===== src/rtl/pipe_ctrl_pkg.sv =====
// Shared definitions for the pipeline hazard/stall controller.
//   ctrl_state_e : sequencer state encoding (RUN / FREEZE / ERR)
//   CTRL_STATE_W : width of the exported state code
//   REG_ADDR_W   : register-file address width (R0..R15)
package pipe_ctrl_pkg;

    localparam int CTRL_STATE_W = 2;
    localparam int REG_ADDR_W   = 4;

    typedef enum logic [CTRL_STATE_W-1:0] {
        RUN    = 2'd0,
        FREEZE = 2'd1,
        ERR    = 2'd2
    } ctrl_state_e;

endpackage


===== src/rtl/sat_counter.sv =====
// Saturating up-counter used for the pipeline performance counters.
// Ports:
//   clk  : clock, rising edge
//   rst  : asynchronous reset, active-low
//   inc  : count one event this cycle
//   clr  : synchronous clear, wins over inc
//   cnt  : current count, sticks at all-ones
module sat_counter #(
    parameter int CNT_W = 16
) (
    input  logic             clk,
    input  logic             rst,
    input  logic             inc,
    input  logic             clr,
    output logic [CNT_W-1:0] cnt
);

    always_ff @(posedge clk or negedge rst) begin
        if (!rst) begin
            cnt <= '0;
        end else if (clr) begin
            cnt <= '0;
        end else if (inc && (cnt != {CNT_W{1'b1}})) begin
            cnt <= cnt + CNT_W'(1);
        end
    end

endmodule


===== src/rtl/pipeline_hazard_controller.sv =====
// Central stall/flush sequencer for the 5-stage pipeline (IF, ID, EX, MEM, WB).
// Stage enables/flushes are combinational from the registered sequencer state
// and the current hazard inputs; state, wait counter, sticky error and the
// performance counters are registered.
// Ports:
//   clk, rst (async, active-low)
//   ID source info     : id_valid, id_src1, id_src2, id_two_src, id_uses_sr
//   ID/EX outputs      : exe_wb_en, exe_mem_r_en, exe_s, exe_b, exe_dest
//   EX/MEM outputs     : mem_wb_en, mem_dest, mem_req
//   memory handshake   : mem_ready
//   perf_clr           : synchronous clear of the performance counters
//   stage controls     : pc_en, if_id_en, if_id_flush, id_ex_en, id_ex_flush,
//                        ex_mem_en, mem_wb_en_ctl
//   status             : hazard, ctrl_state, mem_timeout_err
//   counters           : stall_cnt, flush_cnt, freeze_cnt
module pipeline_hazard_controller
    import pipe_ctrl_pkg::*;
#(
    parameter bit FWD_EN      = 1'b1,
    parameter int MEM_TIMEOUT = 255,
    parameter int CNT_W       = 16
) (
    input  logic                    clk,
    input  logic                    rst,
    input  logic                    id_valid,
    input  logic [REG_ADDR_W-1:0]   id_src1,
    input  logic [REG_ADDR_W-1:0]   id_src2,
    input  logic                    id_two_src,
    input  logic                    id_uses_sr,
    input  logic                    exe_wb_en,
    input  logic                    exe_mem_r_en,
    input  logic                    exe_s,
    input  logic                    exe_b,
    input  logic [REG_ADDR_W-1:0]   exe_dest,
    input  logic                    mem_wb_en,
    input  logic [REG_ADDR_W-1:0]   mem_dest,
    input  logic                    mem_req,
    input  logic                    mem_ready,
    input  logic                    perf_clr,
    output logic                    pc_en,
    output logic                    if_id_en,
    output logic                    if_id_flush,
    output logic                    id_ex_en,
    output logic                    id_ex_flush,
    output logic                    ex_mem_en,
    output logic                    mem_wb_en_ctl,
    output logic                    hazard,
    output logic [CTRL_STATE_W-1:0] ctrl_state,
    output logic                    mem_timeout_err,
    output logic [CNT_W-1:0]        stall_cnt,
    output logic [CNT_W-1:0]        flush_cnt,
    output logic [CNT_W-1:0]        freeze_cnt
);

    localparam int WAIT_W = (MEM_TIMEOUT < 1) ? 1 : $clog2(MEM_TIMEOUT + 1);

    ctrl_state_e       state_q, state_d;
    logic [WAIT_W-1:0] wait_q, wait_d;
    logic              err_q, err_d;

    logic ex_hit, mem_hit, raw, hazard_raw;
    logic freeze_act, err_act, branch_act;

    // R0 is a real register, so no zero-register exclusion here.
    assign ex_hit  = exe_wb_en & ((exe_dest == id_src1) | (id_two_src & (exe_dest == id_src2)));
    assign mem_hit = mem_wb_en & ((mem_dest == id_src1) | (id_two_src & (mem_dest == id_src2)));

    // With forwarding only a load in EX cannot be bypassed in time.
    assign raw        = FWD_EN ? (ex_hit & exe_mem_r_en) : (ex_hit | mem_hit);
    assign hazard_raw = id_valid & (raw | (id_uses_sr & exe_s));

    // FREEZE keeps the pipe held through the cycle mem_ready returns; the
    // pipe advances on the following edge.
    assign freeze_act = (state_q == FREEZE) | ((state_q == RUN) & mem_req & ~mem_ready);
    assign err_act    = (state_q == ERR);
    assign branch_act = rst & ~freeze_act & ~err_act & exe_b;

    always_ff @(posedge clk or negedge rst) begin
        if (!rst) begin
            state_q <= RUN;
            wait_q  <= '0;
            err_q   <= 1'b0;
        end else begin
            state_q <= state_d;
            wait_q  <= wait_d;
            err_q   <= err_d;
        end
    end

    always_comb begin
        state_d = state_q;
        wait_d  = wait_q;
        err_d   = err_q;
        case (state_q)
            RUN: begin
                if (mem_req && !mem_ready) begin
                    state_d = FREEZE;
                    wait_d  = WAIT_W'(1);
                end
            end
            FREEZE: begin
                if (!mem_req || mem_ready) begin
                    // Completion, or the request vanished: resume either way.
                    state_d = RUN;
                    wait_d  = '0;
                end else if (wait_q == WAIT_W'(MEM_TIMEOUT)) begin
                    state_d = ERR;
                    err_d   = 1'b1;
                end else begin
                    wait_d = wait_q + WAIT_W'(1);
                end
            end
            ERR: begin
                // Absorbing until reset.
            end
            default: begin
                state_d = RUN;
                wait_d  = '0;
            end
        endcase
    end

    always_comb begin
        pc_en         = 1'b0;
        if_id_en      = 1'b0;
        if_id_flush   = 1'b0;
        id_ex_en      = 1'b0;
        id_ex_flush   = 1'b0;
        ex_mem_en     = 1'b0;
        mem_wb_en_ctl = 1'b0;
        hazard        = 1'b0;
        if (!rst || err_act || freeze_act) begin
            // Everything held; defaults already zero.
        end else if (exe_b) begin
            // ID instruction is squashed, so any hazard against it is moot.
            pc_en         = 1'b1;
            if_id_en      = 1'b1;
            if_id_flush   = 1'b1;
            id_ex_en      = 1'b1;
            id_ex_flush   = 1'b1;
            ex_mem_en     = 1'b1;
            mem_wb_en_ctl = 1'b1;
        end else if (hazard_raw) begin
            id_ex_en      = 1'b1;
            id_ex_flush   = 1'b1;
            ex_mem_en     = 1'b1;
            mem_wb_en_ctl = 1'b1;
            hazard        = 1'b1;
        end else begin
            pc_en         = 1'b1;
            if_id_en      = 1'b1;
            id_ex_en      = 1'b1;
            ex_mem_en     = 1'b1;
            mem_wb_en_ctl = 1'b1;
        end
    end

    assign ctrl_state      = state_q;
    assign mem_timeout_err = err_q;

    sat_counter #(.CNT_W(CNT_W)) u_stall_cnt (
        .clk (clk),
        .rst (rst),
        .inc (hazard),
        .clr (perf_clr),
        .cnt (stall_cnt)
    );

    sat_counter #(.CNT_W(CNT_W)) u_flush_cnt (
        .clk (clk),
        .rst (rst),
        .inc (branch_act),
        .clr (perf_clr),
        .cnt (flush_cnt)
    );

    sat_counter #(.CNT_W(CNT_W)) u_freeze_cnt (
        .clk (clk),
        .rst (rst),
        .inc (freeze_act | err_act),
        .clr (perf_clr),
        .cnt (freeze_cnt)
    );

endmodule


===== config.mk =====
export PLATFORM = asap7
export DESIGN_NAME = pipeline_hazard_controller
export DESIGN_NICKNAME = d
export VERILOG_FILES = /design/src/rtl/pipe_ctrl_pkg.sv /design/src/rtl/sat_counter.sv /design/src/rtl/pipeline_hazard_controller.sv
export SDC_FILE = /design/constraint.sdc
export NUM_CORES = 1
export LEC_CHECK = 0
export BUFFER_PORTS_ARGS = -buffer_cell BUFx2_ASAP7_75t_R
export CORE_MARGIN = 3
export CORE_UTILIZATION = 40
export CORNER = BC
export CTS_CLUSTER_SIZE = 30
export DETAILED_ROUTE_END_ITERATION = 8
export HOLD_SLACK_MARGIN = 2.0
export PLACE_DENSITY_LB_ADDON = 0.2
export SLEW_MARGIN = 20
export SYNTH_ARGS = -nofsm -noshare
export SYNTH_HDL_FRONTEND = slang
export SYNTH_SLANG_ARGS = --single-unit

===== constraint.sdc =====
# times in ps, capacitances in fF
create_clock -name clk -period 280 [get_ports clk]
set_clock_uncertainty 5 [all_clocks]
set_input_delay 42 -clock clk [delete_from_list [all_inputs] [get_ports clk]]
set_output_delay 42 -clock clk [all_outputs]
set_load 10 [all_outputs]

==> flow_summary.ini <==
[job]
drv_cap = 0

[power]
power_density_nw_per_um2 = 8363
peakVddDrop_v = 0.003120
power.leakage_nw = 32.02

[route]
post_drt_wl_per_cell_um = 1.950
m2Wirelength_um = 455
via_per_inst = 6.269
wl_m3_um = 515
wl_m4_um = 158
antenna_left = 0
totalWireLength_um = 1203
drt_iter0_markers = 100
top_layer = M5
vias = 3868
drc = 0
first_pass_iters = 4

[worst_setup_path]
end_kind = output port
r2r_start = u_freeze_cnt.cnt[2]
crit_required_ps = 233
critPathKind = reg -> out
crit_arrival_ps = 216
crit_fanout = 5
start_kind = flop
slowest_stage = DFFASRHQNx1
startpoint = ctrl_state[1]
slowest_delay_ps = 55
worstPathCellList = NOR2x1, INVx1, NAND2x1, AND2x2, OA21x2, BUFx2

[cts]
cts_made_buffers = 9
h-tree-depth = 3
insertion_delay_ps = 47
clockBufferDepth = 2
cts_root_buf = BUFx4
tritoncts = done
cts.clk_slew.worst_paths_ps = 15
cts_resized = 0
cts_sinks = 59

[timing]
fmax_ghz = 3.796
whs_ps = 8.320
rsz0062_at_grt = false
drv_slew = 0
hold_viol = 0
final-setup-viol-count = 0
fin_tns_setup_ps = 0
period_needed_ps = 263.4
tightest_slew_ps = 121.8
relSlewSlack_pct = 61.93
post-route-period-util_pct = 94.09

[cells_and_area]
final.fill_count = 686
multiInputGateArea_um2 = 26.05
diodes = 0
syn_to_final_growth_pct = 23.75
final_nets = 560
seq_area_um2 = 22.37
drive_above_1_share_pct = 33.64

[floorplanning]
start_util_pct = 41.46
io_pins = 88
die_area_um2 = 303.9
core-area_um2 = 126.1
num_rows = 41
fp.dieH_um = 17.43
die_w_um = 17.43

[synth]
postSynth.asyncResetShare_pct = 100.0
yosys_warnings = 1
synth_area_per_cell_um2 = 0.1362
synth_seq_cells = 59
syn_inst = 384
ys.flop_type = DFFASRHQNx1
ys_types = 31
yosysSeqAreaShare_pct = 42.77
netlist_area_um2 = 52.30

[hold_path]
holdCritStartpoint = perf_clr
hold_class = in -> reg

[global_route]
gr-usage-all-layers_pct = 4.825
first_global_vias = 3701
grt_max_degree = 56
grt_remaining_overflow = 0
grt_first_pass_wirelength_um = 1856

[outcome]
status = completed

[place]
hpwlAfterDp_um = 951.7
port_buffers = 82
globalplace.congestion = 0.5076
==> cell usage in the layout, fill, tap and decap left out <==
cell type    synthesis  final
BUFx2               13     85
INVx1               66     66
DFFASRHQNx1         59     59
TIEHIx1              1     59
AND3x1              33     33
NAND2x1             25     25
OR3x1               22     22
XNOR2x2             18     18
AND2x2              17     17
OR4x1               16     16
OAI21x1             15     15
NOR2x1              14     14
OA21x2              14     14
AO21x1              11     11
OR5x1               10     10
OR2x2                9      9
BUFx4                0      9
XOR2x2               8      8
AND4x1               7      7
BUFx3                0      7
AOI21x1              6      6
NOR3x1               4      4
OA211x2              3      3
AND5x1               2      2
AO22x1               2      2
AOI211x1             2      2
BUFx12               0      2
INVx4                0      2
AO211x2              1      1
OA31x2               1      1
AO31x2               1      1
OR4x2                1      1
AND3x2               1      1
XNOR2x1              1      1
AO32x1               1      1
INVx3                0      1
==> critical path: cells and delay by family (launching register included) <==
family	cells	cell delay (ps)
compound gates	1	19
buf+inv	2	40
simple gates	3	55
flops	1	55
==> synth_stat cells, types with 2 or more instances <==
master / n / share of area (%)
INVx1: 66 / 5.5
DFFASRHQNx1: 59 / 43
AND3x1: 33 / 5.5
NAND2x1: 25 / 4.2
OR3x1: 22 / 3.7
XNOR2x2: 18 / 5.5
AND2x2: 17 / 2.8
OR4x1: 16 / 3.1
OAI21x1: 15 / 3.3
NOR2x1: 14 / 2.3
OA21x2: 14 / 2.7
BUFx2: 13 / 1.8
AO21x1: 11 / 1.8
OR5x1: 10 / 2.2
OR2x2: 9 / 1.5
XOR2x2: 8 / 2.5
AND4x1: 7 / 1.4
AOI21x1: 6 / 1.3
NOR3x1: 4 / 1.2
OA211x2: 3 / 0.67
AND5x1: 2 / 0.45
AO22x1: 2 / 0.50
AOI211x1: 2 / 0.67
==> per-layer routing <==
layer | vias to the layer above | track usage (%)
M4 | 54 | 3.031
M1 | 1520 | -
M7 | - | 0
M6 | 0 | 0
M2 | 2102 | 10.16
M5 | 0 | 2.236
M3 | 192 | 8.446
==> metrics by stage <==
stage          power [mW]  instances  util (%)  cell area (µm²)  setup WS (ps)
4_1_cts            0.5453        616     51.24            64.63         0.5440
5_1_grt            0.5610        617     51.31            64.72          5.890
6_report           0.5413        617     51.31            64.72          16.56
3_3_place_gp       0.2867        599     49.77            62.78          28.40
3_5_place_dp       0.2875        599     49.77            62.78          27.55
2_1_floorplan      0.2596        442         -            54.84          7.982
==> path summary, 6_finish.rpt <==
kind                                        end  slack, ps  depth (start not counted)
max in group asynchronous  u_freeze_cnt.cnt[15]        199                          3
min in group asynchronous             wait_q[7]         17                          3
min                        u_freeze_cnt.cnt[15]          8                          2
min reg2reg                           wait_q[1]         40                          1
max                                       pc_en         17                          6
max reg2reg                 u_freeze_cnt.cnt[3]         25                          6
==> cell type report <==
class                      count  share of cell area [%]
clock buffer                  12                   2.253
clock inverter                 3                  0.3830
inverter                      66                   4.460
multi-input combinational    245                   40.26
sequential                    59                   34.56
tap                           82                   3.695
tie                           59                   3.987
timing repair buffer          91                   10.41
==> power breakdown <==
group          total, mW  switching, mW  internal (mW)
Clock              0.258          0.123          0.135
Sequential         0.183        0.00379          0.179
Combinational     0.0999         0.0620         0.0379
==> logic make-up (layout without fill, tap and decap cells) <==
group / Yosys count / count (layout) / synth area share, %
AO/OA/AOI/OAI: 57 / 57 / 12.63
XOR/XNOR: 27 / 27 / 8.308
buffers and inverters: 79 / 172 / 7.332
flip-flops: 59 / 59 / 42.77
other: 1 / 59 / 0.08364
AND/OR/NAND/NOR: 161 / 161 / 28.88
==> sequential cells by signal, summed over array words and instances, names as in the netlist <==
name,flops
ctrl_state,2
mem_timeout_err,1
u_freeze_cnt.cnt,16
u_flush_cnt.cnt,16
u_stall_cnt.cnt,16
wait_q,8
==> repair_timing <==
item,in CTS,in global routing
hold buffers,2,0
setup endpoints to repair,0,3
setup buffers,0,1
hold endpoints to repair,4,0
No activity file was read; power rests on OpenSTA's default activity.
